The PDK used here is ASAP7 with modified .lib files: the timing, capacitance and power values were changed, while the .lef, .gds and wire RC files are unchanged. All results below are for the modified .lib, and differ from what the original PDK gives.

**config.mk**
```make
export PLATFORM = asap7
export DESIGN_NAME = parity_monitor
export DESIGN_NICKNAME = d
export VERILOG_FILES = /design/src/rtl/parity_pkg.sv /design/src/rtl/parity_arm.sv /design/src/rtl/parity_monitor.sv
export SDC_FILE = /design/constraint.sdc
export NUM_CORES = 1
export LEC_CHECK = 0
export ABC_CLOCK_PERIOD_IN_PS = 705
export BUFFER_PORTS_ARGS = -buffer_cell BUFx2_ASAP7_75t_R
export CORE_MARGIN = 1
export CORE_UTILIZATION = 40
export CORNER = WC
export DETAILED_ROUTE_END_ITERATION = 7
export PLACE_DENSITY = 0.66
export SYNTH_ARGS = -nofsm -noshare
export SYNTH_HDL_FRONTEND = slang
export SYNTH_SLANG_ARGS = --single-unit
export TNS_END_PERCENT = 10
export WC_NLDM_LIB_FILES = /design/modified/asap7sc7p5t_AO_RVT_SS_nldm_211120.lib /design/modified/asap7sc7p5t_INVBUF_RVT_SS_nldm_220122.lib /design/modified/asap7sc7p5t_OA_RVT_SS_nldm_211120.lib /design/modified/asap7sc7p5t_SIMPLE_RVT_SS_nldm_211120.lib /design/modified/asap7sc7p5t_SEQ_RVT_SS_nldm_220123.lib
```
**constraint.sdc**
```tcl
# times in ps, capacitances in fF
create_clock -name clock -period 705 [get_ports clock]
set_input_delay 35.25 -clock clock [delete_from_list [all_inputs] [get_ports clock]]
set_output_delay 35.25 -clock clock [all_outputs]
set_load 0.5 [all_outputs]
```
**src/rtl/parity_pkg.sv**
```systemverilog
// Purpose : shared constants and helpers for the raw-hits RAM parity monitor.
// Latency : n/a (package only).
// Backpressure: n/a (package only).
package parity_pkg;

  localparam int PAR_NGRP    = 7;     // CFEB groups
  localparam int PAR_NLY     = 6;     // layer RAMs per group
  localparam int PAR_ARM_CNT = 4096;  // full FIFO address sweep before arming

  // Flat RAM index split into its group and layer.
  typedef struct packed {
    logic [15:0] grp;
    logic [15:0] ly;
  } ram_loc_t;

  // Ceiling log2; clog2(1) = 0.
  function automatic int clog2(input int unsigned v);
    int r;
    r = 0;
    while ((64'd1 << r) < 64'(v)) r++;
    return r;
  endfunction

  // Flat index g*nly+l -> {g, l}.
  function automatic ram_loc_t ram_loc(input int unsigned idx, input int unsigned nly);
    ram_loc_t r;
    r.grp = 16'(idx / nly);
    r.ly  = 16'(idx % nly);
    return r;
  endfunction

endpackage

```
**src/rtl/parity_arm.sv**
```systemverilog
// Purpose : arms the parity monitor after ARM_CNT consecutive raw-hits FIFO writes.
// Latency : perr_en registers on the edge that samples the ARM_CNT-th write.
// Backpressure: none; fifo_wen is observed only, never stalled.
// Ports   : clock, clr (sync clear), fifo_wen in; perr_en out (sticky until clr).
module parity_arm
  import parity_pkg::*;
#(
  parameter int ARM_CNT = PAR_ARM_CNT
) (
  input  logic clock,
  input  logic clr,
  input  logic fifo_wen,
  output logic perr_en
);

  localparam int AW = (clog2(ARM_CNT + 1) < 1) ? 1 : clog2(ARM_CNT + 1);
  localparam logic [AW-1:0] ARM_LAST = AW'(ARM_CNT - 1);

  logic [AW-1:0] arm_cnt;

  // The run must be unbroken: any idle write cycle restarts it from zero.
  // Once armed the counter is parked at zero; only clr can disarm.
  always_ff @(posedge clock) begin
    if (clr) begin
      arm_cnt <= '0;
      perr_en <= 1'b0;
    end else if (perr_en) begin
      arm_cnt <= '0;
    end else if (fifo_wen) begin
      if (arm_cnt == ARM_LAST) begin
        arm_cnt <= '0;
        perr_en <= 1'b1;
      end else begin
        arm_cnt <= arm_cnt + 1'b1;
      end
    end else begin
      arm_cnt <= '0;
    end
  end

endmodule

```
**src/rtl/parity_monitor.sv**
```systemverilog
// Purpose : masks, summarises and latches per-RAM parity errors; counts and captures first error.
// Latency : perr_grp/perr combinational; pulse, latches, counter and first capture one cycle later.
// Backpressure: none; monitors every cycle, never stalls the hit path.
// Ports   : clock, reset, perr_clear, parity_err, ram_mask, fifo_wen in;
//           perr_grp, perr (live), perr_en, perr_pulse, perr_grp_ff, perr_ff,
//           perr_ram_ff, perr_cnt, first_valid, first_ram out.
module parity_monitor
  import parity_pkg::*;
#(
  parameter int NGRP    = PAR_NGRP,
  parameter int NLY     = PAR_NLY,
  parameter int ARM_CNT = PAR_ARM_CNT,
  parameter int CNTW    = 16,
  localparam int N      = NGRP * NLY,
  localparam int IDXW   = (clog2(N) < 1) ? 1 : clog2(N)
) (
  input  logic            clock,
  input  logic            reset,
  input  logic            perr_clear,
  input  logic [N-1:0]    parity_err,
  input  logic [N-1:0]    ram_mask,
  input  logic            fifo_wen,
  output logic [NGRP-1:0] perr_grp,
  output logic            perr,
  output logic            perr_en,
  output logic            perr_pulse,
  output logic [NGRP-1:0] perr_grp_ff,
  output logic            perr_ff,
  output logic [N-1:0]    perr_ram_ff,
  output logic [CNTW-1:0] perr_cnt,
  output logic            first_valid,
  output logic [IDXW-1:0] first_ram
);

  logic           clr;
  logic [N-1:0]   merr;
  logic [IDXW-1:0] first_idx;
  logic           hit;

  assign clr  = reset | perr_clear;
  assign merr = parity_err & ~ram_mask;

  for (genvar g = 0; g < NGRP; g++) begin : g_grp
    assign perr_grp[g] = |merr[g*NLY +: NLY];
  end

  assign perr = |perr_grp;

  parity_arm #(
    .ARM_CNT (ARM_CNT)
  ) u_arm (
    .clock    (clock),
    .clr      (clr),
    .fifo_wen (fifo_wen),
    .perr_en  (perr_en)
  );

  // Scan downward so the last assignment, and therefore the winner, is the lowest set index.
  always_comb begin
    first_idx = '0;
    for (int i = N - 1; i >= 0; i--) begin
      if (merr[i]) first_idx = IDXW'(i);
    end
  end

  // Uses the registered perr_en: an error on the arming edge itself is not recorded.
  assign hit = perr & perr_en;

  always_ff @(posedge clock) begin
    if (clr) begin
      perr_pulse  <= 1'b0;
      perr_ram_ff <= '0;
      perr_grp_ff <= '0;
      perr_ff     <= 1'b0;
      perr_cnt    <= '0;
      first_valid <= 1'b0;
      first_ram   <= '0;
    end else begin
      perr_pulse <= hit;
      if (perr_en) begin
        perr_ram_ff <= perr_ram_ff | merr;
        perr_grp_ff <= perr_grp_ff | perr_grp;
        perr_ff     <= perr_ff | perr;
      end
      if (hit && (perr_cnt != {CNTW{1'b1}})) begin
        perr_cnt <= perr_cnt + 1'b1;
      end
      if (hit && !first_valid) begin
        first_valid <= 1'b1;
        first_ram   <= first_idx;
      end
    end
  end

endmodule

```
**asap7_excerpts/config.mk**
```make
# Excerpt of asap7/config.mk
# The design's config.mk overrides what is set with ?=.
export DONT_USE_CELLS          = *x1p*_ASAP7* *xp*_ASAP7*
export DONT_USE_CELLS          += SDF* ICG*
export MIN_ROUTING_LAYER       ?= M2
export MIN_CLK_ROUTING_LAYER   ?= M4
export MAX_ROUTING_LAYER       ?= M7
```
**asap7_excerpts/tech.lef**
```lef
# Excerpt of asap7/lef/asap7_tech_1x_201209.lef
LAYER M2
  TYPE ROUTING ;
  DIRECTION HORIZONTAL ;
  WIDTH 0.018 ;
  PITCH 0.045 0.036 ;
END M2
LAYER M3
  TYPE ROUTING ;
  DIRECTION VERTICAL ;
  PITCH 0.036 ;
  WIDTH 0.018 ;
END M3
LAYER M4
  TYPE ROUTING ;
  DIRECTION HORIZONTAL ;
  PITCH 0.048 ;
  WIDTH 0.024 ;
END M4
LAYER M5
  TYPE ROUTING ;
  DIRECTION VERTICAL ;
  PITCH 0.048 ;
  WIDTH 0.024 ;
END M5
LAYER M6
  TYPE ROUTING ;
  DIRECTION HORIZONTAL ;
  PITCH 0.064 ;
  WIDTH 0.032 ;
END M6
LAYER M7
  TYPE ROUTING ;
  DIRECTION VERTICAL ;
  PITCH 0.064 ;
  WIDTH 0.032 ;
  TYPE ROUTING ;
  DIRECTION VERTICAL ;
END M7
# Excerpt of asap7/lef/asap7sc7p5t_28_R_1x_220121a.lef
SITE asap7sc7p5t
  CLASS CORE ;
  SIZE 0.054 BY 0.270 ;
END asap7sc7p5t
```
**asap7_excerpts/setRC.tcl**
```tcl
# Excerpt of asap7/setRC.tcl
# kohm/um and fF/um, for estimates until the routed wires are extracted.
set_layer_rc -layer M2 -resistance 4.62311E-02 -capacitance 1.84542E-01
set_layer_rc -layer M3 -resistance 3.63251E-02 -capacitance 1.53955E-01
set_layer_rc -layer M4 -resistance 2.03083E-02 -capacitance 1.89434E-01
set_layer_rc -layer M5 -resistance 1.93005E-02 -capacitance 1.71593E-01
set_layer_rc -layer M6 -resistance 1.18619E-02 -capacitance 1.76146E-01
set_layer_rc -layer M7 -resistance 1.25311E-02 -capacitance 1.47030E-01
set_wire_rc -signal -resistance 3.23151E-02 -capacitance 1.73323E-01
set_wire_rc -clock -resistance 5.13971E-02 -capacitance 1.44549E-01
```
**asap7_excerpts/modified/cells.lib**
```liberty
/* modified .lib: these are not the original PDK's values */
/* An excerpt, not the whole library; the values are the modified ones that the flow read. It holds,
   for a selection of cell families, the type with the most instances after synthesis of run 1. Some
   cells of the worst setup path after layout of run 1 are included. Delay tables are given for some
   arcs of that path, cut to the rows and columns near its slews and loads. The other tables are
   samples, cut to their first index points. Units and nominal conditions, the same in each file,
   are given once. Other cells, attributes and tables are omitted. */
/* /design/modified/asap7sc7p5t_AO_RVT_SS_nldm_211120.lib (modified) */
library (asap7sc7p5t_AO_RVT_SS_nldm_211120) {
  delay_model : table_lookup;
  capacitive_load_unit (1,ff);
  leakage_power_unit : "1pW";
  time_unit : "1ps";
  voltage_unit : "1V";
  input_threshold_pct_fall : 50;
  input_threshold_pct_rise : 50;
  nom_voltage : 0.63;
  output_threshold_pct_fall : 50;
  output_threshold_pct_rise : 50;
  slew_lower_threshold_pct_fall : 10;
  slew_lower_threshold_pct_rise : 10;
  slew_upper_threshold_pct_fall : 90;
  slew_upper_threshold_pct_rise : 90;
  lu_table_template (delay_template_7x7_x1) {
    variable_1 : input_net_transition;
    variable_2 : total_output_net_capacitance;
  }
  cell (AO21x1_ASAP7_75t_R) {
    area : 0.08748;
    leakage_power () {
      value : 2185.93;
    }
    pin (Y) {
      direction : output;
      function : "(A1 * A2) + (B)";
      max_capacitance : 46.08;
      timing () {
        related_pin : "A1";
        timing_sense : positive_unate;
        timing_type : combinational;
        cell_rise (delay_template_7x7_x1) {
          index_1 ("5, 10");
          index_2 ("0.72, 1.44, 2.88");
          values ( \
            "18.6431, 22.6102, 29.9192", \
            "19.5971, 23.5666, 30.8745" \
          );
        }
      }
    }
    pin (A1) {
      direction : input;
      capacitance : 0.571102;
      rise_capacitance : 0.571102;
      fall_capacitance : 0.562837;
    }
    pin (A2) {
      direction : input;
      capacitance : 0.58636;
      rise_capacitance : 0.586096;
      fall_capacitance : 0.58636;
    }
    pin (B) {
      direction : input;
      capacitance : 0.587347;
      rise_capacitance : 0.583129;
      fall_capacitance : 0.587347;
    }
  }
}
/* /design/modified/asap7sc7p5t_INVBUF_RVT_SS_nldm_220122.lib (modified) */
library (asap7sc7p5t_INVBUF_RVT_SS_nldm_211120) {
  lu_table_template (delay_template_7x7_x1) {
    variable_1 : input_net_transition;
    variable_2 : total_output_net_capacitance;
  }
  cell (BUFx2_ASAP7_75t_R) {
    area : 0.0729;
    leakage_power () {
      value : 3300.33;
    }
    pin (Y) {
      direction : output;
      function : "A";
      max_capacitance : 92.16;
      timing () {
        related_pin : "A";
        timing_sense : positive_unate;
        timing_type : combinational;
        cell_rise (delay_template_7x7_x1) {
          index_1 ("5, 10, 20");
          index_2 ("1.44, 2.88, 5.76");
          values ( \
            "18.0613, 21.9816, 29.1304", \
            "19.4651, 23.4029, 30.4782", \
            "22.1238, 26.0261, 33.1815" \
          );
        }
      }
    }
    pin (A) {
      direction : input;
      capacitance : 0.51663;
      rise_capacitance : 0.51663;
      fall_capacitance : 0.516502;
    }
  }
  cell (INVx1_ASAP7_75t_R) {
    area : 0.04374;
    leakage_power () {
      value : 1654.75;
    }
    pin (Y) {
      direction : output;
      function : "!A";
      max_capacitance : 46.08;
      timing () {
        related_pin : "A";
        timing_sense : negative_unate;
        timing_type : combinational;
        cell_rise (delay_template_7x7_x1) {
          index_1 ("5, 10, 20");
          index_2 ("0.72, 1.44, 2.88");
          values ( \
            "11.5258, 16.963, 27.6993", \
            "13.5784, 19.0531, 29.8017", \
            "17.6436, 23.2334, 34.0061" \
          );
        }
      }
    }
    pin (A) {
      direction : input;
      capacitance : 0.636643;
      rise_capacitance : 0.636643;
      fall_capacitance : 0.635923;
    }
  }
}
/* /design/modified/asap7sc7p5t_OA_RVT_SS_nldm_211120.lib (modified) */
library (asap7sc7p5t_OA_RVT_SS_nldm_211120) {
  lu_table_template (delay_template_7x7_x1) {
    variable_1 : input_net_transition;
    variable_2 : total_output_net_capacitance;
  }
  power_lut_template (power_template_7x7_x1) {
    variable_1 : input_transition_time;
    variable_2 : total_output_net_capacitance;
  }
  cell (OA21x2_ASAP7_75t_R) {
    area : 0.10206;
    leakage_power () {
      value : 6164.33;
    }
    pin (Y) {
      direction : output;
      function : "(A1 * B) + (A2 * B)";
      max_capacitance : 92.16;
      timing () {
        related_pin : "A1";
        timing_sense : positive_unate;
        timing_type : combinational;
        cell_rise (delay_template_7x7_x1) {
          index_1 ("5, 10");
          index_2 ("1.44, 2.88, 5.76");
          values ( \
            "26.5736, 31.6796, 40.5914", \
            "27.921, 33.034, 41.9487" \
          );
        }
      }
      internal_power () {
        related_pin : "B";
        when : "(!A1 * A2)";
        rise_power (power_template_7x7_x1) {
          index_1 ("5, 10");
          index_2 ("1.44, 2.88, 5.76");
          values ( \
            "0.165185, 0.172441, 0.179202", \
            "0.162874, 0.169874, 0.176752" \
          );
        }
      }
    }
    pin (A1) {
      direction : input;
      capacitance : 0.415534;
      rise_capacitance : 0.411748;
      fall_capacitance : 0.415534;
    }
    pin (A2) {
      direction : input;
      capacitance : 0.439768;
      rise_capacitance : 0.439768;
      fall_capacitance : 0.439137;
    }
    pin (B) {
      direction : input;
      capacitance : 0.430602;
      rise_capacitance : 0.430602;
      fall_capacitance : 0.425693;
    }
  }
}
/* /design/modified/asap7sc7p5t_SIMPLE_RVT_SS_nldm_211120.lib (modified) */
library (asap7sc7p5t_SIMPLE_RVT_SS_nldm_211120) {
  lu_table_template (delay_template_7x7_x1) {
    variable_1 : input_net_transition;
    variable_2 : total_output_net_capacitance;
  }
  power_lut_template (power_template_7x7_x1) {
    variable_1 : input_transition_time;
    variable_2 : total_output_net_capacitance;
  }
  cell (AND3x1_ASAP7_75t_R) {
    area : 0.08748;
    leakage_power () {
      value : 2970.37;
    }
    pin (Y) {
      direction : output;
      function : "(A * B * C)";
      max_capacitance : 46.08;
      internal_power () {
        related_pin : "C";
        rise_power (power_template_7x7_x1) {
          index_1 ("5, 10, 20");
          index_2 ("0.72, 1.44, 2.88");
          values ( \
            "0.0815787, 0.0846102, 0.0877273", \
            "0.0796318, 0.082596, 0.0857099", \
            "0.0769199, 0.0796964, 0.0827434" \
          );
        }
      }
    }
    pin (A) {
      direction : input;
      capacitance : 0.559641;
      rise_capacitance : 0.557987;
      fall_capacitance : 0.559641;
    }
    pin (B) {
      direction : input;
      capacitance : 0.521356;
      rise_capacitance : 0.521356;
      fall_capacitance : 0.512024;
    }
    pin (C) {
      direction : input;
      capacitance : 0.52055;
      rise_capacitance : 0.52055;
      fall_capacitance : 0.509415;
    }
  }
  cell (AND3x2_ASAP7_75t_R) {
    area : 0.10206;
    pin (Y) {
      direction : output;
      function : "(A * B * C)";
      max_capacitance : 92.16;
      timing () {
        related_pin : "B";
        timing_sense : positive_unate;
        timing_type : combinational;
        cell_rise (delay_template_7x7_x1) {
          index_1 ("10, 20, 40");
          index_2 ("1.44, 2.88, 5.76");
          values ( \
            "44.8315, 51.9336, 63.7701", \
            "47.4098, 54.5136, 66.3435", \
            "52.718, 59.6545, 71.4424" \
          );
        }
      }
    }
    pin (A) {
      direction : input;
      capacitance : 0.559029;
      rise_capacitance : 0.558854;
      fall_capacitance : 0.559029;
    }
    pin (B) {
      direction : input;
      capacitance : 0.519672;
      rise_capacitance : 0.519672;
      fall_capacitance : 0.509962;
    }
    pin (C) {
      direction : input;
      capacitance : 0.553066;
      rise_capacitance : 0.553066;
      fall_capacitance : 0.542268;
    }
  }
  cell (NAND2x1_ASAP7_75t_R) {
    area : 0.08748;
    leakage_power () {
      value : 1580.85;
    }
    pin (Y) {
      direction : output;
      function : "(!A) + (!B)";
      max_capacitance : 46.08;
      timing () {
        related_pin : "A";
        timing_sense : negative_unate;
        timing_type : combinational;
        cell_rise (delay_template_7x7_x1) {
          index_1 ("5, 10");
          index_2 ("0.72, 1.44, 2.88");
          values ( \
            "19.0212, 25.0526, 36.8612", \
            "21.1105, 27.1937, 39.0513" \
          );
        }
      }
    }
    pin (A) {
      direction : input;
      capacitance : 0.813911;
      rise_capacitance : 0.813911;
      fall_capacitance : 0.78533;
    }
    pin (B) {
      direction : input;
      capacitance : 0.813511;
      rise_capacitance : 0.81343;
      fall_capacitance : 0.813511;
    }
  }
  cell (NOR2x1_ASAP7_75t_R) {
    area : 0.08748;
    leakage_power () {
      value : 2745.64;
    }
    pin (Y) {
      direction : output;
      function : "(!A * !B)";
      max_capacitance : 46.08;
      timing () {
        related_pin : "B";
        timing_sense : negative_unate;
        timing_type : combinational;
        cell_rise (delay_template_7x7_x1) {
          index_1 ("20, 40, 80");
          index_2 ("0.72, 1.44, 2.88, 5.76");
          values ( \
            "15.0276, 19.3349, 27.8652, 44.5839", \
            "18.6488, 24.4443, 33.6339, 50.3376", \
            "23.1288, 30.7513, 43.1904, 62.1747" \
          );
        }
      }
    }
    pin (A) {
      direction : input;
      capacitance : 0.770968;
      rise_capacitance : 0.748735;
      fall_capacitance : 0.770968;
    }
    pin (B) {
      direction : input;
      capacitance : 0.783636;
      rise_capacitance : 0.783636;
      fall_capacitance : 0.782223;
    }
  }
  cell (OR3x1_ASAP7_75t_R) {
    area : 0.08748;
    leakage_power () {
      value : 2355.41;
    }
    pin (Y) {
      direction : output;
      function : "(A) + (B) + (C)";
      max_capacitance : 46.08;
    }
    pin (A) {
      direction : input;
      capacitance : 0.576638;
      rise_capacitance : 0.576638;
      fall_capacitance : 0.575861;
    }
    pin (B) {
      direction : input;
      capacitance : 0.536448;
      rise_capacitance : 0.529524;
      fall_capacitance : 0.536448;
    }
    pin (C) {
      direction : input;
      capacitance : 0.536995;
      rise_capacitance : 0.527614;
      fall_capacitance : 0.536995;
    }
  }
  cell (OR5x1_ASAP7_75t_R) {
    area : 0.11664;
    pin (Y) {
      direction : output;
      function : "(A) + (B) + (C) + (D) + (E)";
      max_capacitance : 46.08;
      timing () {
        related_pin : "E";
        timing_sense : positive_unate;
        timing_type : combinational;
        cell_fall (delay_template_7x7_x1) {
          index_1 ("10, 20, 40");
          index_2 ("1.44, 2.88, 5.76");
          values ( \
            "67.0615, 76.5807, 91.9198", \
            "68.6755, 78.1753, 93.5357", \
            "71.2932, 80.8181, 96.1596" \
          );
        }
      }
    }
    pin (A) {
      direction : input;
      capacitance : 0.507211;
      rise_capacitance : 0.507211;
      fall_capacitance : 0.505025;
    }
    pin (B) {
      direction : input;
      capacitance : 0.456476;
      rise_capacitance : 0.449928;
      fall_capacitance : 0.456476;
    }
    pin (C) {
      direction : input;
      capacitance : 0.454854;
      rise_capacitance : 0.44633;
      fall_capacitance : 0.454854;
    }
    pin (D) {
      direction : input;
      capacitance : 0.456198;
      rise_capacitance : 0.446158;
      fall_capacitance : 0.456198;
    }
    pin (E) {
      direction : input;
      capacitance : 0.495254;
      rise_capacitance : 0.484175;
      fall_capacitance : 0.495254;
    }
  }
  cell (XNOR2x2_ASAP7_75t_R) {
    area : 0.16038;
    leakage_power () {
      value : 7937.5;
    }
    pin (Y) {
      direction : output;
      function : "(A * B) + (!A * !B)";
      max_capacitance : 92.16;
      timing () {
        related_pin : "A";
        timing_sense : positive_unate;
        timing_type : combinational;
        when : "B";
        cell_rise (delay_template_7x7_x1) {
          index_1 ("5, 10, 20");
          index_2 ("1.44, 2.88");
          values ( \
            "32.5482, 38.5549", \
            "33.8989, 39.9078", \
            "36.5612, 42.5591" \
          );
        }
      }
    }
    pin (A) {
      direction : input;
      capacitance : 0.748819;
      rise_capacitance : 0.748143;
      fall_capacitance : 0.748819;
    }
    pin (B) {
      direction : input;
      capacitance : 0.712797;
      rise_capacitance : 0.712797;
      fall_capacitance : 0.642128;
    }
  }
}
/* /design/modified/asap7sc7p5t_SEQ_RVT_SS_nldm_220123.lib (modified) */
library (asap7sc7p5t_SEQ_RVT_SS_nldm_220123) {
  lu_table_template (delay_template_7x7) {
    variable_1 : input_net_transition;
    variable_2 : total_output_net_capacitance;
  }
  power_lut_template (passive_power_template_7x1) {
    variable_1 : input_transition_time;
  }
  cell (DFFHQNx1_ASAP7_75t_R) {
    area : 0.2916;
    leakage_power () {
      value : 7177.99;
    }
    pin (QN) {
      direction : output;
      function : "IQN";
      max_capacitance : 46.08;
      timing () {
        related_pin : "CLK";
        timing_sense : non_unate;
        timing_type : rising_edge;
        cell_fall (delay_template_7x7) {
          index_1 ("20, 40, 80");
          index_2 ("2.88, 5.76");
          values ( \
            "68.9475, 82.6654", \
            "73.8655, 87.5858", \
            "81.5155, 95.2344" \
          );
        }
      }
    }
    pin (CLK) {
      direction : input;
      capacitance : 0.486835;
      rise_capacitance : 0.486758;
      fall_capacitance : 0.486835;
      internal_power () {
        when : "(!D * !QN)";
        fall_power (passive_power_template_7x1) {
          index_1 ("5, 10");
          values ( \
            "0.455815, 0.453691" \
          );
        }
      }
    }
    pin (D) {
      direction : input;
      capacitance : 0.571951;
      rise_capacitance : 0.571951;
      fall_capacitance : 0.565336;
    }
    ff (IQN,IQNN) {
      clocked_on : "CLK";
      next_state : "!D";
    }
  }
}
```
(results with the modified .lib)
# == Word-level counts from Yosys, hierarchy flattened ==
# Cells that the tools add are included.
# word_totals
register_bits,88
input_bits,88
out_inout_bits,83
elab_cells,78
# classes
addsub,2
muxes,45
n_reduce_logical,12
eq_ne,2
n_bitwise,8
# ops
cell,n
two-way mux 6 bit,42
AND 42 bit,1
inverter 42 bit,1
bitwise OR 42 bit,1
OR reduction 42 bit,1
OR reduction 6 bit,7
"adder 16 x 1 -> 16 bit, second input constant",1
"!= test 16 bit, second input constant",1
"adder 13 x 1 -> 13 bit, second input constant",1
"== test 13 x 12 -> 1 bit, second input constant",1
bitwise OR 7 bit,1
OR reduction 4 bit,1
two-way mux 1 bit,3
logical AND 1 bit,2
bitwise OR 1 bit,2
AND 1 bit,1
zero test 1 bit,1
inverter 1 bit,1

# == Depth between registers and ports, before layout ==
# Gate-level depths: netlist of run 1.
# logic_depth
word_depth,44
depth_mapped,14
ltp_nobuf,11

# == Modules after synthesis ==
# From an unflattened synthesis of run 1, not the netlist that was laid out.
# hier_totals
hier_cells,599
area_unflattened_um2,67.768
# modules_own_cells
mod,area_per_inst_um2,cells_each,n_inst
parity_monitor,59.078,541,1
parity_arm,8.690,58,1

# == Worst setup path before layout of run 1 ==
# OpenSTA, ideal clock, no wires.
# synth_timing
path_type,register to register
startpoint,register perr_cnt[2]
endpoint,register perr_cnt[5]
setup_slack_ps,201.5
path_buffers,1
arrival_time_ps,482.2
required_time_ps,683.7
path_stages_with_launch,12
cell_sequence,DFFHQNx1 OR4x1 OR5x1 OR5x1 NOR2x1 OR3x2 OR2x2 BUFx6f OR3x1 OR2x2 XNOR2x2 NOR2x1
# synth_between
elab_chain_len,2
word_cells_on_any_way,3
classes_between,1 x add/sub; 1 x eq/ne; 1 x reduce/logical
# synth_lines
element,line_no,text
"start, declared",parity_monitor.sv:30,"output logic [CNTW-1:0] perr_cnt,"
"start signal, assigned",parity_monitor.sv:86,perr_cnt <= perr_cnt + 1'b1;
"parallel branches: the longest is 2 deep, another holds adder 16 x 1 -> 16 bit",--,
# Parallel ways; which one is timed is not known.
# A chain may end at the register's enable or synchronous reset.

# == Worst setup path in the final report of run 1 ==
# layout_timing
startpoint,register perr_cnt[4]
endpoint,register perr_cnt[13]
# The elaborated chain is that of the path after synthesis.

# == The excerpt's cells in the synthesized netlist of run 1 ==
# synth_cell_usage
lib_cell,n,total_area_um2
INVx1,116,5.074
DFFHQNx1,88,25.661
BUFx2,64,4.666
AND3x1,63,5.511
OA21x2,61,6.226
NAND2x1,34,2.974
OR3x1,17,1.487
AO21x1,16,1.400
NOR2x1,16,1.400
XNOR2x2,3,0.481
OR5x1,3,0.350
AND3x2,1,0.102
types not in the excerpt (26),127,13.924
total,609,69.255

# == Slew, load and delay along the final worst setup path of run 1 ==
# Extracted parasitics: loads include the wires, and delays are computed at the effective capacitance, not at the whole load.
# layout_launch
path_type,register to register
launch_clk_at_ps,67.6
# layout_arcs
lib_cell,arc,edges,input_wire_delay_ps,input_slew_ps,fanout,load_fF,cell_delay_ps,out_arrival_ps
DFFHQNx1,CLK to QN,rise to fall,0.0,29.6,4,2.94,71.5,139.1
OR4x1,C to Y,fall to fall,0.2,40.2,3,2.30,63.2,202.5
OR5x1,E to Y,fall to fall,0.3,33.7,4,2.43,76.9,279.7
OR5x1,E to Y,fall to fall,0.2,38.3,2,1.85,73.7,353.5
NOR2x1,B to Y,fall to rise,0.2,33.2,2,1.46,22.8,376.5
OR3x2,C to Y,rise to rise,0.2,29.3,4,2.80,31.3,407.9
OR2x2,B to Y,rise to rise,0.2,23.4,8,5.48,39.0,447.1
OR3x2,C to Y,rise to rise,0.7,39.9,4,2.81,34.4,482.2
OR3x2,C to Y,rise to rise,0.1,22.2,3,2.21,27.4,509.8
OR2x2,B to Y,rise to rise,0.1,19.0,2,1.88,27.2,537.1
AND3x2,B to Y,rise to rise,0.3,17.9,1,0.64,42.9,580.2
# layout_path_end
arrival_time_ps,580.3
required_time_ps,757.0
setup_slack_ps,176.8

(results with the modified .lib)
==> results.txt, run 1 <==
status -> complete, no violations
VDD IR max -> 0.972 mV
worst reg2reg path startpoint -> perr_cnt[4]
Wirelength per Cell -> 1.87 microns
Congestion Overflow GR -> 0
commonest non-fill, non-tap cell in the layout -> BUFx2
global-route wire length before repair -> 2420 microns
worst skew pair latency -> 68 ps
hold depth -> 3
Final Skew -> 5.15 ps
Clk network pwr share -> 0.343
M3 GRT Util -> 0.155
DRT Wirelength -> 1550 microns
reg2reg end -> perr_cnt[13]
Core Region -> 170 sq um
ys async rst share -> 0
M2 WL -> 623 microns
sequential area share after synthesis -> 0.371
Final GP Congestion -> 0.544
clk slew on worst S/H paths -> 31 ps
synthesis-stage register bit count -> 88
max_cap viols -> 0
H-tree depth -> 3
library cells used by synthesis -> 38
combinational power share -> 0.155
die height -> 15.2 microns
max-slew violation count -> 0
RSZ-0062 raised after global routing -> false
hold endpoint -> u_arm.arm_cnt[10]
grt M2 use -> 0.179
port bufs -> 170
Mapped Cells -> 609
Mapped Area -> 69.3 sq um
CTS Sinks -> 88
Detail Route Antenna Nets -> 0
design internal power -> 0.000176 W
router iterations before antenna repair -> 4
Worst R2R Path Depth -> 10
sw power -> 0.0000561 W
actual slew at the worst max-slew pin -> 226 ps
Setup Crit Path Kind -> register to register
Final Hold Vio Count -> 0
antenna cells -> 0
Initial Utilization -> 0.407
CTS tree -> built
Top FF cell, synth -> DFFHQNx1
nets@finish -> 814
DRC violations left -> 0
GRT Total Usage -> 0.0821
CP Capture Type -> register
area grow syn2layout -> 17.0%
r2r setup slk -> 177 ps
Sequential Power Share -> 0.502
Setup violations, final -> 0
Crit Path Max Fanout -> 8
drt via density -> 6.41
fmax -> 1890 MHz
hold path start -> fifo_wen
gr busiest metal -> M2
clock root buffer master -> BUFx4
final period utilization -> 0.749
M4 WL -> 145 microns
detailed-route via count -> 5293
warnings from Yosys -> 1
Top Ports -> 171
Leakage -> 2190 nW
Row Count -> 48
DR WL M3 -> 690 microns
deepest clock path buffer count -> 2
detailed placement HPWL -> 1220 microns
post-synthesis average cell area -> 0.114 sq um
setup_tns -> 0 ps
most frequent cells in the layout -> BUFx2 (174), INVx1 (116), DFFHQNx1 (88)
share of layout cells above drive strength 1 -> 0.448
Starting DRT DRC Count -> 103
sw frac -> 0.239
worst hold slack -> 19.2 ps
FILL cells -> 933
HP Class -> input port to register
Die Area -> 230 sq um
Critical Path AT -> 580 ps
vias in the first global route -> 5247
PwrDens -> 2900 nW/um^2
Die Wd -> 15.2 microns
min cycle time layout -> 528 ps
Synth Net Count -> 697
CP Data Required Time -> 757 ps
pin count of the biggest net entering global routing -> 70
routing usage on M4 -> 0.0342
Rel. slew slack -> 0.294
startpoint type of the worst setup path -> register
total CTS buffers -> 9
critical path: stages (launching register included):
cell	delay (ps)
DFFHQNx1	71
OR4x1	63
OR5x1	77
OR5x1	74
NOR2x1	23
OR3x2	31
OR2x2	39
OR3x2	34
OR3x2	27
OR2x2	27
AND3x2	43
Yosys cell counts (11+ instances only):
| master | number | area share |
|---|---|---|
| INVx1 | 116 | 0.073 |
| DFFHQNx1 | 88 | 0.37 |
| BUFx2 | 64 | 0.067 |
| AND3x1 | 63 | 0.080 |
| OA21x2 | 61 | 0.090 |
| NAND2x1 | 34 | 0.043 |
| OR3x1 | 17 | 0.021 |
| AO21x1 | 16 | 0.020 |
| INVx2 | 16 | 0.013 |
| NOR2x1 | 16 | 0.020 |
| AND2x2 | 14 | 0.018 |
| AO22x1 | 13 | 0.025 |
| OR2x2 | 11 | 0.014 |
state kept, by name, indices dropped and copies added, names as in the netlist, 6 cells and up:
signal and cells:
first_ram 6, perr_cnt 16, perr_grp_ff 7, perr_ram_ff 42
u_arm.arm_cnt 13
layout make-up:
class / instances / area [sq um] / area share
Tap cell: 96 / 2.80 / 0.0345
Timing Repair Buffer: 173 / 12.6 / 0.156
Multi-Input combinational cell: 320 / 32.4 / 0.400
Clock inverter: 3 / 0.219 / 0.00270
Sequential cell: 88 / 25.7 / 0.317
Inverter: 134 / 6.15 / 0.0759
Clock buffer: 12 / 1.18 / 0.0146
power groups by stage:
stage,combinational (W),clock [W],sequential (W)
after floorplan,0.0000211,0,0.000122
after global placement,0.0000361,0,0.000122
after detailed placement,0.0000362,0,0.000122
after CTS,0.0000365,0.0000819,0.000118
after global routing,0.0000381,0.0000854,0.000118
final,0.0000364,0.0000804,0.000118
what timing repair did:
action                                 CTS  global route
setup buffers                            0             0
endpoints found under the hold margin    1             0
resized for setup                        0             0
hold buffers                             1             0
metal layers:
layer | part of all wire | vias to the layer above
M2 | 0.40 | 2724
M1 | - | 2179
M4 | 0.094 | 96
M6 | 0 | 0
M5 | 0.057 | 0
M3 | 0.45 | 294
M7 | 0 | -
metrics by stage:
step | cells | power, W | cell area, sq um | utilization | worst slack (ps)
2_1_floorplan | 609 | 0.000143 | 69.3 | - | 201
3_3_place_gp | 810 | 0.000158 | 79.6 | 0.468 | 180
3_5_place_dp | 810 | 0.000159 | 79.6 | 0.468 | 170
4_1_cts | 826 | 0.000236 | 81.0 | 0.477 | 176
5_1_grt | 826 | 0.000241 | 81.0 | 0.477 | 161
6_report | 826 | 0.000235 | 81.0 | 0.477 | 177
cell families after synthesis:
family                    synth area share
buffers and inverters                0.162
DFF                                  0.371
xor gates and xnor gates            0.0116
and+or+nand+nor                      0.239
AOI/OAI and AO/OA                    0.217
worst max path at each step:
stage	slack, ps	depth (start not counted)	endpoint	start
after floorplan	201	11	perr_cnt[5]	perr_cnt[2]
after global placement	180	12	perr_cnt[13]	ram_mask[17]
after CTS	176	10	perr_cnt[13]	perr_cnt[4]
after global routing	161	10	perr_cnt[13]	perr_cnt[2]
after detailed placement	170	12	perr_cnt[13]	ram_mask[17]
final	177	10	perr_cnt[13]	perr_cnt[4]
Power figures use the tool's default switching activity.
==> inputs of run 2 (changes only) <==
- ABC_CLOCK_PERIOD_IN_PS: 705 -> 469
- PLACE_DENSITY: 0.66 -> 0.68
- clock period: 705 -> 469 ps (I/O delays scaled with it)
(results with the modified .lib)
==> run 2 against run 1 <==
Against the previous run:
- worst setup slack worse by 170 ps
- first-iteration DRC count down 1.9%
- wire length up 2.4%
- sequential share of layout area down 1.3 points
- maximum frequency up 15%
- design area up 4.2%
- sequential power up 50%
- largest power group unchanged
- flip-flop and latch count unchanged
- clock-buffer cell count down 1
- non-clock buffer count up 44
==> results.txt, run 2 (synthesis results as in run 1) <==
Setup violations, final -> 0
FILL cells -> 933
commonest non-fill, non-tap cell in the layout -> BUFx2
Crit Path Max Fanout -> 6
HP Class -> input port to register
share of layout cells above drive strength 1 -> 0.481
total CTS buffers -> 9
antenna cells -> 0
router iterations before antenna repair -> 3
nets@finish -> 858
Core Util, Final -> 0.496
vias in the first global route -> 5413
deepest clock path buffer count -> 2
max FFs per register -> 42
clock root buffer master -> BUFx4
Die Wd -> 15.2 microns
DRT Wirelength -> 1590 microns
max_cap viols -> 0
hold depth -> 3
Wirelength per Cell -> 1.82 microns
r2r setup slk -> 9 ps
clk slew on worst S/H paths -> 31 ps
port bufs -> 170
Final Hold Vio Count -> 0
detailed-route via count -> 5484
M4 WL -> 171 microns
Leakage -> 2300 nW
DR WL M3 -> 698 microns
area post-placement -> 82.5 sq um
pin count of the biggest net entering global routing -> 70
Die Area -> 230 sq um
hold endpoint -> u_arm.arm_cnt[10]
most frequent cells in the layout -> BUFx2 (217), INVx1 (116), DFFHQNx1 (88)
drt via density -> 6.30
status -> complete, no violations
Initial Utilization -> 0.407
Row Count -> 48
Final Skew -> 4.47 ps
Worst R2R Path Depth -> 10
Congestion Overflow GR -> 0
min cycle time layout -> 460 ps
VDD IR max -> 1.53 mV
startpoint type of the worst setup path -> register
PwrDens -> 4240 nW/um^2
CP Data Required Time -> 525 ps
max-slew violation count -> 0
actual slew at the worst max-slew pin -> 227 ps
Setup Crit Path Kind -> register to register
fmax -> 2170 MHz
Detail Route Antenna Nets -> 0
reg2reg end -> perr_cnt[5]
area grow syn2layout -> 21.9%
Biggest register -> perr_ram_ff
worst reg2reg path startpoint -> perr_cnt[5]
GRT Total Usage -> 0.0840
die height -> 15.2 microns
Critical Path AT -> 516 ps
Starting DRT DRC Count -> 101
Top Ports -> 171
CP Capture Type -> register
final period utilization -> 0.981
CTS Sinks -> 88
detailed placement HPWL -> 1250 microns
Final GP Congestion -> 0.571
hold path start -> fifo_wen
Rel. slew slack -> 0.290
global-route wire length before repair -> 2510 microns
DRC violations left -> 0
cell area after layout -> 84.4 sq um
CTS tree -> built
leading registers by flop count -> perr_ram_ff (42), perr_cnt (16), u_arm.arm_cnt (13)
Core Region -> 170 sq um
M2 WL -> 634 microns
H-tree depth -> 3
worst skew pair latency -> 68 ps
==> run 2: cell type report <==
class	count	area [sq um]	area share
clock inverters	5	0.379	0.00449
multi-input cells	320	32.5	0.385
well taps	96	2.80	0.0332
inverters	134	6.15	0.0729
flip-flops and latches	88	25.7	0.304
clock buffers	11	1.11	0.0131
repair buffers	217	15.8	0.188
==> run 2: report_power, final <==
group / internal, W / switching, W
Sequential: 0.000176 / 0.0000000530
Combinational: 0.0000335 / 0.0000235
Clock: 0.0000584 / 0.0000641
Total: 0.000268 / 0.0000876
==> run 2: critical path, cell delays in order, from the launching register on <==
cell      delay [ps]
DFFHQNx1          61
OR4x1             55
OR5x1             56
OR5x1             70
NOR2x1            24
OR3x2             29
OR2x6             29
OR3x1             27
OR2x2             29
XNOR2x2           53
NOR2x1            14
==> run 2: timing repair <==
item,CTS,global route
setup buffers,0,4
endpoints found under the setup margin,3,2
hold endpoints to repair,3,0
cloned,0,0
resized for setup,1,1
pin swaps,1,3
hold buffers,1,0
==> run 2: metal layers <==
metal | up-vias | GRT usage | part of all wire
M1 | 2268 | - | -
M2 | 2810 | 0.186 | 0.40
M3 | 317 | 0.155 | 0.44
M4 | 89 | 0.0398 | 0.11
M5 | 0 | 0.0320 | 0.050
M6 | 0 | 0 | 0
M7 | - | 0 | 0
==> run 2: metrics by stage <==
step | std cells | setup slack [ps] | TNS (ps) | hold slack (ps) | total power [W]
global placement | 850 | 6.93 | 0 | 56.9 | 0.000242
global route | 871 | -3.60 | -5.89 | 2.66 | 0.000368
finish | 871 | 8.76 | 0 | 7.83 | 0.000358
detailed placement | 850 | -0.135 | -0.135 | 57.5 | 0.000242
floorplan | 609 | -24.0 | -94.6 | 33.2 | 0.000215
CTS | 867 | 0.375 | 0 | 5.07 | 0.000360
==> run 2: worst max-delay path by stage <==
| stage | startpoint | end |
|---|---|---|
| 2_1_floorplan | perr_cnt[2] | perr_cnt[5] |
| 3_5_place_dp | perr_cnt[5] | perr_cnt[5] |
| 5_1_grt | perr_cnt[5] | perr_cnt[5] |
| 4_1_cts | perr_cnt[5] | perr_cnt[13] |
| 6_report | perr_cnt[5] | perr_cnt[5] |
| 3_3_place_gp | u_arm.arm_cnt[2] | u_arm.arm_cnt[1] |
